### config.mk
export PLATFORM = ihp-sg13g2
export DESIGN_NAME = mood_regulator
export DESIGN_NICKNAME = d
export VERILOG_FILES = /design/src/rtl/mood_pkg.sv /design/src/rtl/sat_counter6.sv /design/src/rtl/mood_regulator.sv
export SDC_FILE = /design/constraint.sdc
export NUM_CORES = 1
export LEC_CHECK = 0
export ABC_CLOCK_PERIOD_IN_PS = 3850
export BUFFER_PORTS_ARGS = -buffer_cell sg13g2_buf_2
export CORE_MARGIN = 20
export CORE_UTILIZATION = 50
export CTS_BUF_LIST = sg13g2_buf_16
export DETAILED_ROUTE_END_ITERATION = 10
export PLACE_DENSITY = 0.65
export SLEW_MARGIN = 20
export SYNTH_ARGS = -nofsm -noshare
export SYNTH_HDL_FRONTEND = slang
export SYNTH_HIERARCHICAL = 1
export SYNTH_SLANG_ARGS = --single-unit
### constraint.sdc
create_clock -name clk -period 3.85 [get_ports clk]
set_input_delay 0.5775 -clock clk [delete_from_list [all_inputs] [get_ports clk]]
set_output_delay 0.5775 -clock clk [all_outputs]
set_load 0.01 [all_outputs]
### src/rtl/mood_pkg.sv
// Shared types, encodings and constants for the mood regulator front end.
// sat_add is the one saturating update used by the counters and by the FSM lookahead.
package mood_pkg;

    localparam int CNT_W = 6;

    typedef logic [CNT_W-1:0]  cnt_t;
    typedef logic signed [7:0] delta_t;

    typedef enum logic [1:0] {
        PS_ASLEEP = 2'b00,
        PS_AWAKE  = 2'b01,
        PS_DROWSY = 2'b10,
        PS_WAKING = 2'b11
    } phys_state_e;

    localparam logic [2:0] STIM_FEED  = 3'd0;
    localparam logic [2:0] STIM_PLAY  = 3'd1;
    localparam logic [2:0] STIM_PET   = 3'd2;
    localparam logic [2:0] STIM_NOISE = 3'd3;
    localparam logic [2:0] STIM_SCOLD = 3'd4;

    typedef struct packed {
        delta_t energy;
        delta_t stress;
        delta_t pleasure;
    } delta3_t;

    localparam delta3_t DELTA_NONE   = '{energy:  8'sd0, stress:  8'sd0, pleasure:  8'sd0};
    localparam delta3_t DELTA_FEED   = '{energy:  8'sd8, stress:  8'sd0, pleasure:  8'sd0};
    localparam delta3_t DELTA_PLAY   = '{energy: -8'sd4, stress:  8'sd0, pleasure:  8'sd8};
    localparam delta3_t DELTA_PET    = '{energy:  8'sd0, stress: -8'sd4, pleasure:  8'sd4};
    localparam delta3_t DELTA_NOISE  = '{energy:  8'sd0, stress:  8'sd8, pleasure:  8'sd0};
    localparam delta3_t DELTA_SCOLD  = '{energy:  8'sd0, stress:  8'sd4, pleasure: -8'sd8};
    localparam delta3_t TICK_AWAKE   = '{energy: -8'sd1, stress: -8'sd1, pleasure: -8'sd1};
    localparam delta3_t TICK_ASLEEP  = '{energy:  8'sd2, stress: -8'sd2, pleasure:  8'sd0};

    localparam cnt_t ENERGY_RST    = 6'd48;
    localparam cnt_t STRESS_RST    = 6'd0;
    localparam cnt_t PLEASURE_RST  = 6'd32;
    localparam cnt_t DROWSY_THRESH = 6'd16;
    localparam cnt_t CNT_MAX       = 6'd63;

    function automatic delta3_t stim_delta(input logic [2:0] kind);
        delta3_t d;
        d = DELTA_NONE;
        case (kind)
            STIM_FEED:  d = DELTA_FEED;
            STIM_PLAY:  d = DELTA_PLAY;
            STIM_PET:   d = DELTA_PET;
            STIM_NOISE: d = DELTA_NOISE;
            STIM_SCOLD: d = DELTA_SCOLD;
            default:    d = DELTA_NONE;
        endcase
        return d;
    endfunction

    // 9 bits cover 63 + 127 and 0 - 128 without overflow.
    function automatic cnt_t sat_add(input cnt_t cnt, input delta_t delta);
        logic signed [8:0] sum;
        cnt_t              res;
        sum = $signed({3'b000, cnt}) + $signed({delta[7], delta});
        if (sum[8]) begin
            res = '0;
        end else if (sum > $signed({3'b000, CNT_MAX})) begin
            res = CNT_MAX;
        end else begin
            res = sum[CNT_W-1:0];
        end
        return res;
    endfunction

endpackage

### src/rtl/sat_counter6.sv
// 6-bit counter that applies a signed 8-bit delta each cycle, clamped to [0,63].
module sat_counter6
    import mood_pkg::*;
#(
    parameter cnt_t RESET_VAL = '0
) (
    input  logic   clk,
    input  logic   reset,
    input  delta_t delta_i,
    output cnt_t   cnt_o
);

    cnt_t cnt_q;
    cnt_t cnt_d;

    always_comb begin
        cnt_d = sat_add(cnt_q, delta_i);
    end

    always_ff @(posedge clk) begin
        if (reset) begin
            cnt_q <= RESET_VAL;
        end else begin
            cnt_q <= cnt_d;
        end
    end

    assign cnt_o = cnt_q;

endmodule

### src/rtl/mood_regulator.sv
// Mood core front end: decay prescaler, stimulus/tick delta merge into three
// saturating counters, and the sleep/wake FSM driving physical_state.
module mood_regulator
    import mood_pkg::*;
#(
    parameter int TICK_DIV     = 1000,
    parameter int DROWSY_TICKS = 8,
    parameter int WAKE_CYCLES  = 16
) (
    input  logic       clk,
    input  logic       reset,
    input  logic       stim_valid,
    input  logic [2:0] stim_kind,
    output logic       stim_ready,
    output logic [1:0] energy,
    output logic [1:0] stress,
    output logic [1:0] pleasure,
    output logic [1:0] physical_state
);

    localparam int PW = $clog2(TICK_DIV);
    localparam int DW = $clog2(DROWSY_TICKS + 1);
    localparam int WW = $clog2(WAKE_CYCLES + 1);

    logic [PW-1:0] presc_q, presc_d;
    logic          tick;
    phys_state_e   state_q, state_d;
    logic [DW-1:0] drowsy_q, drowsy_d;
    logic [WW-1:0] wake_q, wake_d;

    logic    accept;
    logic    noise_accepted;
    delta3_t stim_d3;
    delta3_t tick_d3;
    delta_t  energy_delta, stress_delta, pleasure_delta;
    cnt_t    energy_cnt, stress_cnt, pleasure_cnt;
    cnt_t    energy_next;

    assign stim_ready     = (state_q != PS_WAKING);
    assign accept         = stim_valid & stim_ready;
    assign noise_accepted = accept && (stim_kind == STIM_NOISE);

    always_comb begin
        tick    = (presc_q == PW'(TICK_DIV - 1));
        presc_d = tick ? '0 : presc_q + 1'b1;
    end

    // Stimulus and tick contributions are merged so a coincident pair lands on one edge.
    always_comb begin
        stim_d3 = DELTA_NONE;
        tick_d3 = DELTA_NONE;
        if (accept && !(state_q == PS_ASLEEP && stim_kind != STIM_NOISE)) begin
            stim_d3 = stim_delta(stim_kind);
        end
        if (tick) begin
            tick_d3 = (state_q == PS_ASLEEP) ? TICK_ASLEEP : TICK_AWAKE;
        end
        energy_delta   = stim_d3.energy   + tick_d3.energy;
        stress_delta   = stim_d3.stress   + tick_d3.stress;
        pleasure_delta = stim_d3.pleasure + tick_d3.pleasure;
        energy_next    = sat_add(energy_cnt, energy_delta);
    end

    sat_counter6 #(.RESET_VAL(ENERGY_RST)) u_energy (
        .clk     (clk),
        .reset   (reset),
        .delta_i (energy_delta),
        .cnt_o   (energy_cnt)
    );

    sat_counter6 #(.RESET_VAL(STRESS_RST)) u_stress (
        .clk     (clk),
        .reset   (reset),
        .delta_i (stress_delta),
        .cnt_o   (stress_cnt)
    );

    sat_counter6 #(.RESET_VAL(PLEASURE_RST)) u_pleasure (
        .clk     (clk),
        .reset   (reset),
        .delta_i (pleasure_delta),
        .cnt_o   (pleasure_cnt)
    );

    // Energy thresholds look at energy_next so the transition agrees with the tick's update.
    always_comb begin
        state_d  = state_q;
        drowsy_d = drowsy_q;
        wake_d   = wake_q;
        case (state_q)
            PS_AWAKE: begin
                if (tick && energy_next < DROWSY_THRESH) begin
                    state_d  = PS_DROWSY;
                    drowsy_d = '0;
                end
            end
            PS_DROWSY: begin
                if (tick) begin
                    if (energy_next >= DROWSY_THRESH) begin
                        state_d  = PS_AWAKE;
                        drowsy_d = '0;
                    end else if (drowsy_q == DW'(DROWSY_TICKS - 1)) begin
                        state_d  = PS_ASLEEP;
                        drowsy_d = '0;
                    end else begin
                        drowsy_d = drowsy_q + 1'b1;
                    end
                end
            end
            PS_ASLEEP: begin
                if (noise_accepted || (tick && energy_next == CNT_MAX)) begin
                    state_d = PS_WAKING;
                    wake_d  = '0;
                end
            end
            PS_WAKING: begin
                if (wake_q == WW'(WAKE_CYCLES - 1)) begin
                    state_d = PS_AWAKE;
                    wake_d  = '0;
                end else begin
                    wake_d = wake_q + 1'b1;
                end
            end
            default: state_d = PS_AWAKE;
        endcase
    end

    always_ff @(posedge clk) begin
        if (reset) begin
            presc_q  <= '0;
            state_q  <= PS_AWAKE;
            drowsy_q <= '0;
            wake_q   <= '0;
        end else begin
            presc_q  <= presc_d;
            state_q  <= state_d;
            drowsy_q <= drowsy_d;
            wake_q   <= wake_d;
        end
    end

    assign energy         = energy_cnt[5:4];
    assign stress         = stress_cnt[5:4];
    assign pleasure       = pleasure_cnt[5:4];
    assign physical_state = state_q;

endmodule

==> run summary, run 1 <==
Vias per cell: 6.05
DP HPWL: 7670 um
Unrepaired setup endpoints after global routing: no
Yosys cell types: 37
Gr ovfl total: 0
PortBufs: 14
F_max: 413 MHz
Clock root cell: buf_16
Max-Cap Viols: 0
Crit-path max cell delay: 0.35 ns
Top FF cell, synth: dfrbpq_1
Synth Register Bits: 39
Antenna violations before repair: 0
Gr usage total: 6.52%
CTS max path bufs: 2
Peak fanout along the critical path: 8
Final Wtd Congestion: 0.479
I/O pin count: 15
WL Metal4: 245 um
Routed length on Metal2: 5490 um
Setup CP Type: flip-flop to flip-flop
Routed via count: 3110
Row cnt: 27
Placed cell areas: 6230 um2
Routed Antenna Nets: 0
Power, Total: 1.23 mW
First-pass GRT wire length: 16700 um
Total routed wirelength: 10200 um
Vias in the first global route: 2993
Post-CTS Setup Inserts: 0
DR top layer: Metal4
Synth-to-Final Area Change: 15.3%
Largest net degree at the start of global routing: 9
Cells after Synth: 439
CTS tree: done
Worst skew pair latency: 0.16 ns
TritonCTS Buffers: 9
Placeable core region: 10900 um2
Final setup violation count: 0
CP delay by family, top: simple AND/OR/NAND/NOR gates
Die area: 21700 um2
Clk sink count: 39
Drt wl/cell: 19.8 um
# diodes: 0
Final nets: 521
Clock transition at path regs: 0.02 ns
Total iterations of the first detailed-routing run: 4
Tap Cells: 0
Hold Vio Cnt, Final: 0
Synthesized area per cell: 13.1 um2
Wire length on Metal3: 4420 um
Worst Setup Slack, final: 1.43 ns
Min cycle time layout: 2.42 ns
Slowest-stage cell, CP: nand4_1
Hold_buf cts: 0
Startpoint types: flip-flop
Drt drc: 0
Cell area after synthesis: 5770 um2
Starting Density: 52.8%
Worst EP required: 3.88 ns
Pre-CTS WS: 1.35 ns
CP arrival: 2.45 ns
Seq/Total Area, Yosys: 33.1%
Die Y: 147 um
Initial DRC Count: 250
CP Capture Type: flip-flop
P_leak: 292 nW
PostCTS Resize Cnt: 0
Hold slack: 0.282 ns
Peak supply drop: 0.00175 V
Post-route cell area: 6650 um2
Rel. slew slack: 83.7%
Final slew viol count: 0
Crit path buf inv count: 3
Max-fanout violation count: 0
Period utilization: 62.9%
Hold Path Class: flip-flop to flip-flop
Status: complete, no violations
Register-to-Register Setup Slack: 1.43 ns
Worst-Margin Slew: 0.409 ns
Pwr dens: 185 nW/um2
Syn. warnings: 6
Setup TNS Final: 0 ns
Worst-path cell chain: and3_2 -> nand4_1 -> inv_4 -> nand2_2 -> inv_4 -> buf_1 -> a22oi_1 -> or4_1 -> a22oi_1 -> xnor2_1 -> o21ai_1 -> nand4_1
Die width: 147 um
Fraction of layout cells with a size suffix above 1: 7.20%
H-tree depth: 3
Clock Skews: 0.00393 ns
-- Yosys cell counts (5+ instances only) --
cell type	number	share of area [%]
a21o_1	10	2.2
a21oi_1	37	5.8
a221oi_1	8	2.0
a22oi_1	7	1.3
and2_1	12	1.9
buf_1	5	0.63
dfrbpq_1	39	33
inv_1	23	2.2
nand2_1	34	4.3
nand2b_1	12	1.9
nand3_1	30	4.7
nand4_1	7	1.3
nor2_1	47	5.9
nor2b_1	12	1.9
nor3_1	16	2.5
nor4_1	7	1.3
o21ai_1	49	7.7
or2_1	8	1.3
xnor2_1	27	6.8
xor2_1	13	3.3
-- final cells by class --
cell class              instances  area (um2)
clock inverters                 1        5.44
repair buffers                 40         316
flip-flops and latches         39        1910
clock buffers                   9         408
multi-input cells             361        3580
tie cells                      39         283
inverters                      25         147
fillers                       626        4280
-- through the flow --
stage	std cells	utilization, %
3_5_place_dp	504	57.1
4_1_cts	514	60.8
2_1_floorplan	474	-
6_report	514	60.8
3_3_place_gp	504	57.1
5_1_grt	514	60.8
-- layer usage --
| metal | vias to the layer above | global-route usage, % |
|---|---|---|
| Metal1 | 1678 | - |
| Metal4 | 0 | 0 |
| Metal5 | - | 0 |
| Metal2 | 1366 | 16.4 |
| Metal3 | 66 | 10.4 |
-- registers in the layout, summed over array words and instances, names as in the netlist --
signal            cells
physical_state        2
drowsy_q              4
u_pleasure/cnt_o      6
u_energy/cnt_o        6
u_stress/cnt_o        6
wake_q                5
presc_q              10
-- worst register-to-register path, stage by stage (launching register included) --
cell      delay, ns
dfrbpq_1       0.21
and3_2         0.18
nand4_1        0.35
inv_4          0.13
nand2_2        0.17
inv_4          0.07
buf_1          0.18
a22oi_1        0.15
or4_1          0.26
a22oi_1        0.22
xnor2_1        0.15
o21ai_1        0.11
nand4_1        0.11
-- cell usage in the layout (no fill, tap or decap), types with 3 or more instances in the layout --
master / synthesis / layout
nor2b_1: 12 / 12
a22oi_1: 7 / 7
a221oi_1: 8 / 8
buf_1: 5 / 26
o21ai_1: 49 / 49
or2_1: 8 / 8
and2_1: 12 / 12
buf_2: 1 / 14
a21oi_1: 37 / 37
nand2_1: 34 / 34
inv_1: 23 / 24
and3_1: 3 / 3
nor2_1: 47 / 47
buf_16: 0 / 9
xnor2_1: 27 / 27
a21o_1: 10 / 10
xor2_1: 13 / 13
nand3_1: 30 / 30
tiehi: 4 / 39
nor3_1: 16 / 16
nand2b_1: 12 / 12
nor4_1: 7 / 7
dfrbpq_1: 39 / 39
or4_1: 4 / 4
nand3b_1: 3 / 3
nand4_1: 7 / 7
-- final timing paths --
check,startpoint,endpoint,cells after the start
min reg2reg,drowsy_q[3]$_SDFFE_PP0P_,drowsy_q[3]$_SDFFE_PP0P_,2
min,drowsy_q[3]$_SDFFE_PP0P_,drowsy_q[3]$_SDFFE_PP0P_,2
max reg2reg,presc_q[0]$_SDFF_PP0_,u_energy/cnt_o[4]$_SDFF_PP1_,12
max,presc_q[0]$_SDFF_PP0_,u_energy/cnt_o[4]$_SDFF_PP1_,12
-- power breakdown --
group | total, mW | internal [mW] | switching, mW
sequential | 0.598 | 0.578 | 0.0202
clock | 0.474 | 0.340 | 0.134
combinational | 0.159 | 0.0637 | 0.0956
-- cell families after synthesis --
group / synth area share [%]
other cells: 0.503
compound gates: 19.6
simple gates: 32.4
xor+xnor: 10.1
flops: 33.1
buf+inv: 4.34
Note: power is estimated with default switching activity, not from simulation.
==> run 2: changes to the inputs <==
- ABC_AREA: unset -> 1
- ABC_CLOCK_PERIOD_IN_PS: 3850 -> 2400
- clock period: 3.85 -> 2.4 ns (I/O delays scaled with it)
==> run 2 against run 1 <==
Compared with the run above:
- global-route usage decreased by 0.89 points
- utilization increased by 1.4 points
- highest routed layer unchanged
- clock skew decreased by 0.0022 ns
- hold slack got worse by 0.011 ns
- setup slack got worse by 1.1 ns
- power increased by 75%
- largest power group unchanged
- sequential cell count unchanged
- critical path type is now primary input to flip-flop
- via count decreased by 27%
- cell area decreased by 12%
==> run summary, run 2 <==
PortBufs: 14
Final slew viol count: 0
P_int: 1.68 mW
Commonest cells post-synth: 77 x nand2_1, 44 x nand2_2, 42 x nor2_1
Peak fanout along the critical path: 5
Routed via count: 2275
Clock root cell: buf_16
Power, Total: 2.15 mW
Vias per cell: 5.08
WL Metal4: 84 um
Post-CTS Setup Inserts: 0
Slowest-stage cell, CP: nor3_2
Seq/Total Area, Yosys: 38.6%
Min cycle time layout: 2.12 ns
Drt wl/cell: 16.4 um
Pwr dens: 370 nW/um2
Worst-path cell chain: buf_2 -> inv_2 -> nand2_1 -> nor2b_1 -> nand2_1 -> nand2_1 -> nand3_1 -> nor2_1 -> nand2_1 -> nand2_2 -> nand2_1 -> nand2_1 -> nand2_2 -> nand2_2 -> nand3_1 -> nand2_1 -> nand3_1 -> nand2_2 -> nor2_2 -> nor3_2 -> nand4_1 -> nand2_1
Fraction of layout cells with a size suffix above 1: 17.9%
Setup TNS Final: 0 ns
Worst EP required: 2.44 ns
Rel. slew slack: 90.2%
I/O pin count: 15
Synth-to-Final Area Change: 17.6%
Tap Cells: 0
Post-route cell area: 5820 um2
Total routed wirelength: 7350 um
Gr usage total: 5.63%
Synthesized area per cell: 13.1 um2
Clock power frac: 35.3%
Reg2reg start: presc_q[7]$_SDFF_PP0_
Most frequent cell after synthesis: nand2_1
Unrepaired setup endpoints after global routing: no
Hold Path Origin: drowsy_q[3]$_SDFFE_PP0P_
Wire length on Metal3: 3290 um
Status: complete, no violations
Worst reg2reg path endpoint: drowsy_q[1]$_SDFFE_PP0P_
CTS tree: done
TritonCTS Buffers: 9
Gr ovfl total: 0
Crit-path max cell delay: 0.17 ns
F_max: 473 MHz
H-tree depth: 3
Clock Skews: 0.00172 ns
Die width: 139 um
Syn. warnings: 6
Pre-CTS WS: 0.152 ns
Total iterations of the first detailed-routing run: 4
Switching power: 0.479 mW
Period utilization: 88.2%
Routed Antenna Nets: 0
PostCTS Resize Cnt: 0
Largest net degree at the start of global routing: 9
Vias in the first global route: 2467
# diodes: 0
Hold path depth: 2
Biggest register: presc_q
Cell area after synthesis: 4950 um2
Clk sink count: 39
Hold slack: 0.271 ns
Top cell by count, worst path: nand2_1
Synth Register Bits: 39
Commonest non-fill, non-tap cell in the layout: nand2_1
Final setup violation count: 0
Yosys top cell area share: 38.6%
Hold EP: drowsy_q[3]$_SDFFE_PP0P_
Placed cell areas: 5380 um2
Max-Cap Viols: 0
Worst skew pair latency: 0.16 ns
Hold Path Class: flip-flop to flip-flop
Clock transition at path regs: 0.02 ns
Routed length on Metal2: 3980 um
Peak supply drop: 0.00602 V
Yosys cell types: 27
Starting Density: 53.0%
Worst Setup Slack, final: 0.284 ns
CP arrival: 2.16 ns
Register-to-Register Setup Slack: 0.28 ns
Antenna violations before repair: 0
Sequential group share of total power: 47.4%
Setup CP Type: primary input to flip-flop
DP HPWL: 5690 um
Gate power share: 17.3%
CP Capture Type: flip-flop
Most frequent cells in the layout: 77 x nand2_1, 44 x nand2_2, 42 x nor2_1
Die Y: 139 um
Yosys top cell by area: dfrbpq_1
Top FF cell, synth: dfrbpq_1
Initial DRC Count: 64
Die area: 19500 um2
Top cells by area, synth: dfrbpq_1 39%, nand2_1 11%, nand2_2 9.7%
Placeable core region: 9340 um2
Hold_buf cts: 0
Drt drc: 0
First-pass GRT wire length: 12800 um
Final Wtd Congestion: 0.471
CTS max path bufs: 2
P_leak: 246 nW
Row cnt: 25
Final nets: 455
Max-fanout violation count: 0
Max FFs per register: 10
Worst reg2reg path depth: 18
Cells after Synth: 379
Net Sw Frac: 22.2%
Hold Vio Cnt, Final: 0
Startpoint types: primary input
Worst-Margin Slew: 0.246 ns
==> run 2: worst max-delay path: cells and delay by family <==
kind / cells / cell delay, ns
simple gates: 20 / 1.67
buf+inv: 2 / 0.11
==> run 2: worst max-delay path by stage <==
stage | start | end | depth (start not counted)
6_report | stim_kind[2] | drowsy_q[1]$_SDFFE_PP0P_ | 22
5_1_grt | stim_kind[2] | drowsy_q[2]$_SDFFE_PP0P_ | 23
4_1_cts | presc_q[7]$_SDFF_PP0_ | drowsy_q[3]$_SDFFE_PP0P_ | 18
3_5_place_dp | stim_kind[2] | drowsy_q[3]$_SDFFE_PP0P_ | 23
3_3_place_gp | stim_kind[2] | u_stress/cnt_o[1]$_SDFF_PP0_ | 21
2_1_floorplan | stim_kind[2] | drowsy_q[1]$_SDFFE_PP0P_ | 21
==> run 2: area by class of cell <==
type | instances | area, um2
Fill cell | 520 | 3530
Multi-Input combinational cell | 294 | 2760
Sequential cell | 39 | 1910
Clock buffer | 9 | 408
Tie cell | 39 | 283
Inverter | 41 | 230
Timing Repair Buffer | 25 | 216
Clock inverter | 1 | 5.44
==> run 2: power groups by stage <==
stage | registers [mW] | clock network [mW] | logic [mW]
after floorplan | 1.02 | 0 | 0.284
final | 1.02 | 0.760 | 0.374
after global placement | 1.03 | 0 | 0.372
after global routing | 1.03 | 0.796 | 0.425
after detailed placement | 1.03 | 0 | 0.375
after CTS | 1.02 | 0.775 | 0.378
==> run 2: logic make-up (layout without fill, tap and decap cells) <==
kind of cell,count (synthesis),in the layout,synth area share [%]
buffers and inverters,42,76,4.95
other,4,39,0.587
xor gates and xnor gates,34,34,9.97
and+or+nand+nor,222,222,38.7
DFF,39,39,38.6
AOI/OAI and AO/OA,38,38,7.19
==> run 2: layer usage <==
layer,track usage [%],part of all wire (%),up-vias
Metal4,0,1.1,0
Metal1,-,-,1318
Metal5,0,0,-
Metal2,13.5,54,941
Metal3,9.46,45,16
==> run 2: stage by stage <==
stage	std cells	util (%)
after floorplan	414	-
after global placement	436	57.6
after detailed placement	436	57.6
after CTS	446	62.0
after global routing	448	62.3
final	448	62.3
==> run 3: changes to the inputs <==
- ABC_AREA: 1 -> unset
- GPL_TIMING_DRIVEN: unset -> 0
==> run 3 against run 2 <==
Compared with the run above:
- power down 7.3%
- non-clock buffer count up 40
- sequential share of layout area down 5.3 points
- register-to-register slack worse by 0.16 ns
- clock skew up 0.0055 ns
- count of clock-buffer cells in the layout unchanged
- fmax down 7.1%
- clock power up 0.8%
- largest power group unchanged
- highest routed layer unchanged
==> run summary, run 3 (synthesis results as in run 1) <==
Gr ovfl total: 0
I/O pin count: 15
Total iterations of the first detailed-routing run: 5
Vias per cell: 5.99
Worst EP required: 2.43 ns
Starting Density: 52.8%
Row cnt: 27
Clock Skews: 0.00725 ns
Drt wl/cell: 19.8 um
Status: complete, no violations
Sequential group share of total power: 47.9%
Switching power: 0.410 mW
First-pass GRT wire length: 17300 um
Clock power frac: 38.4%
Vias in the first global route: 3103
Synth-to-Final Area Change: 20.2%
Unrepaired setup endpoints after global routing: no
# diodes: 0
Final nets: 546
F_max: 439 MHz
Drt drc: 0
P_leak: 279 nW
Initial DRC Count: 133
Max-fanout violation count: 0
H-tree depth: 3
Power, Total: 2.00 mW
CP Capture Type: flip-flop
Clk sink count: 39
Register-to-Register Setup Slack: 0.12 ns
Area taken by flip-flops and latches: 1910 um2
Biggest register: presc_q
TritonCTS Buffers: 9
Die Y: 147 um
Clock root cell: buf_16
Fraction of layout cells with a size suffix above 1: 10.9%
Fillers: 612
Hold_buf cts: 0
CTS tree: done
Tap Cells: 0
Peak supply drop: 0.00517 V
Final setup violation count: 0
P_int: 1.59 mW
Multi-input gate area: 3620 um2
Die width: 147 um
Post-Place Cells: 516
DP HPWL: 8080 um
Most frequent cells in the layout: 49 x o21ai_1, 46 x nor2_1, 39 x dfrbpq_1, 39 x tiehi, 36 x buf_1
CTS max path bufs: 2
Net Sw Frac: 20.5%
Max-Cap Viols: 0
CP arrival: 2.31 ns
Final Wtd Congestion: 0.477
Total routed wirelength: 10600 um
Antenna violations before repair: 0
Hold Path Class: flip-flop to flip-flop
Clock transition at path regs: 0.02 ns
Final slew viol count: 0
Commonest non-fill, non-tap cell in the layout: o21ai_1
Placeable core region: 10900 um2
Die area: 21700 um2
Hold Vio Cnt, Final: 0
Min cycle time layout: 2.28 ns
Peak fanout along the critical path: 8
Setup CP Type: flip-flop to flip-flop
Routed via count: 3230
Largest net degree at the start of global routing: 9
Setup TNS Final: 0 ns
PortBufs: 14
Max FFs per register: 10
Pwr dens: 288 nW/um2
Fin util: 63.4%
Gate power share: 13.8%
Startpoint types: flip-flop
Rel. slew slack: 88.6%
Worst-Margin Slew: 0.285 ns
Final non-filler cell total: 539
Period utilization: 94.9%
Gr usage total: 6.65%
Worst skew pair latency: 0.16 ns
Routed Antenna Nets: 0
run 3: cell types whose count changed in the layout (fill, tap and decap cells not counted), sizes merged, moves of 7 or more:
cell / change
or2: +7
buf: +40
a21oi: +13
xnor2: +12
o21ai: +40
a21o: +9
inv: -16
and2: +13
nor4: +7
nand3: +12
nand2: -86
a221oi: +7
run 3: through the flow:
step,setup slack [ns],hold WS (ns),instance area [um2]
after floorplan,0.384,0.255,6020
after global placement,-0.0760,0.271,6150
after detailed placement,-0.515,0.279,6350
after CTS,0.0341,0.285,6810
after global routing,0.00384,0.295,6930
final,0.122,0.282,6930
run 3: cell type report:
| class | instances | share of cell area, % |
|---|---|---|
| multi-input cells | 361 | 52.3 |
| flip-flops and latches | 39 | 27.6 |
| repair buffers | 55 | 6.47 |
| clock buffers | 9 | 5.89 |
| tie cells | 39 | 4.08 |
| inverters | 25 | 2.12 |
| plain buffers | 10 | 1.49 |
| clock inverters | 1 | 0.0786 |
run 3: final timing paths:
check / cells after the start / startpoint / end
max: 13 / physical_state[0]$_SDFFE_PP1P_ / u_energy/cnt_o[4]$_SDFF_PP1_
min: 2 / wake_q[4]$_SDFFE_PP0P_ / wake_q[4]$_SDFFE_PP0P_
max reg2reg: 13 / physical_state[0]$_SDFFE_PP1P_ / u_energy/cnt_o[4]$_SDFF_PP1_
min reg2reg: 2 / wake_q[4]$_SDFFE_PP0P_ / wake_q[4]$_SDFFE_PP0P_
run 3: critical path, cell delays in order, from the launching register on:
cell	delay, ns
dfrbpq_1	0.18
buf_4	0.09
buf_2	0.12
xnor2_1	0.14
or4_1	0.19
buf_1	0.13
nor2_2	0.11
xnor2_1	0.21
and2_1	0.17
a21oi_1	0.11
a22oi_1	0.27
xnor2_1	0.16
o21ai_1	0.13
nand4_1	0.12
run 3: timing repair:
action                                  CTS  global route
endpoints found under the setup margin   18            13
gates resized for setup                   5            11
setup buffers                             5            10
endpoints found under the hold margin     0             0
pin swaps                                 5             7
run 3: power groups by stage:
stage               registers [mW]  logic [mW]  clock network (mW)
floorplan                    0.964       0.184                   0
global placement             0.971       0.236                   0
detailed placement           0.962       0.260                   0
CTS                          0.956       0.265               0.781
global route                 0.960       0.304               0.808
finish                       0.956       0.275               0.766
run 3: routing by layer:
metal	track usage, %	routed length, um
Metal5	0	0
Metal4	0	255
Metal3	10.3	4640
Metal2	17.1	5750
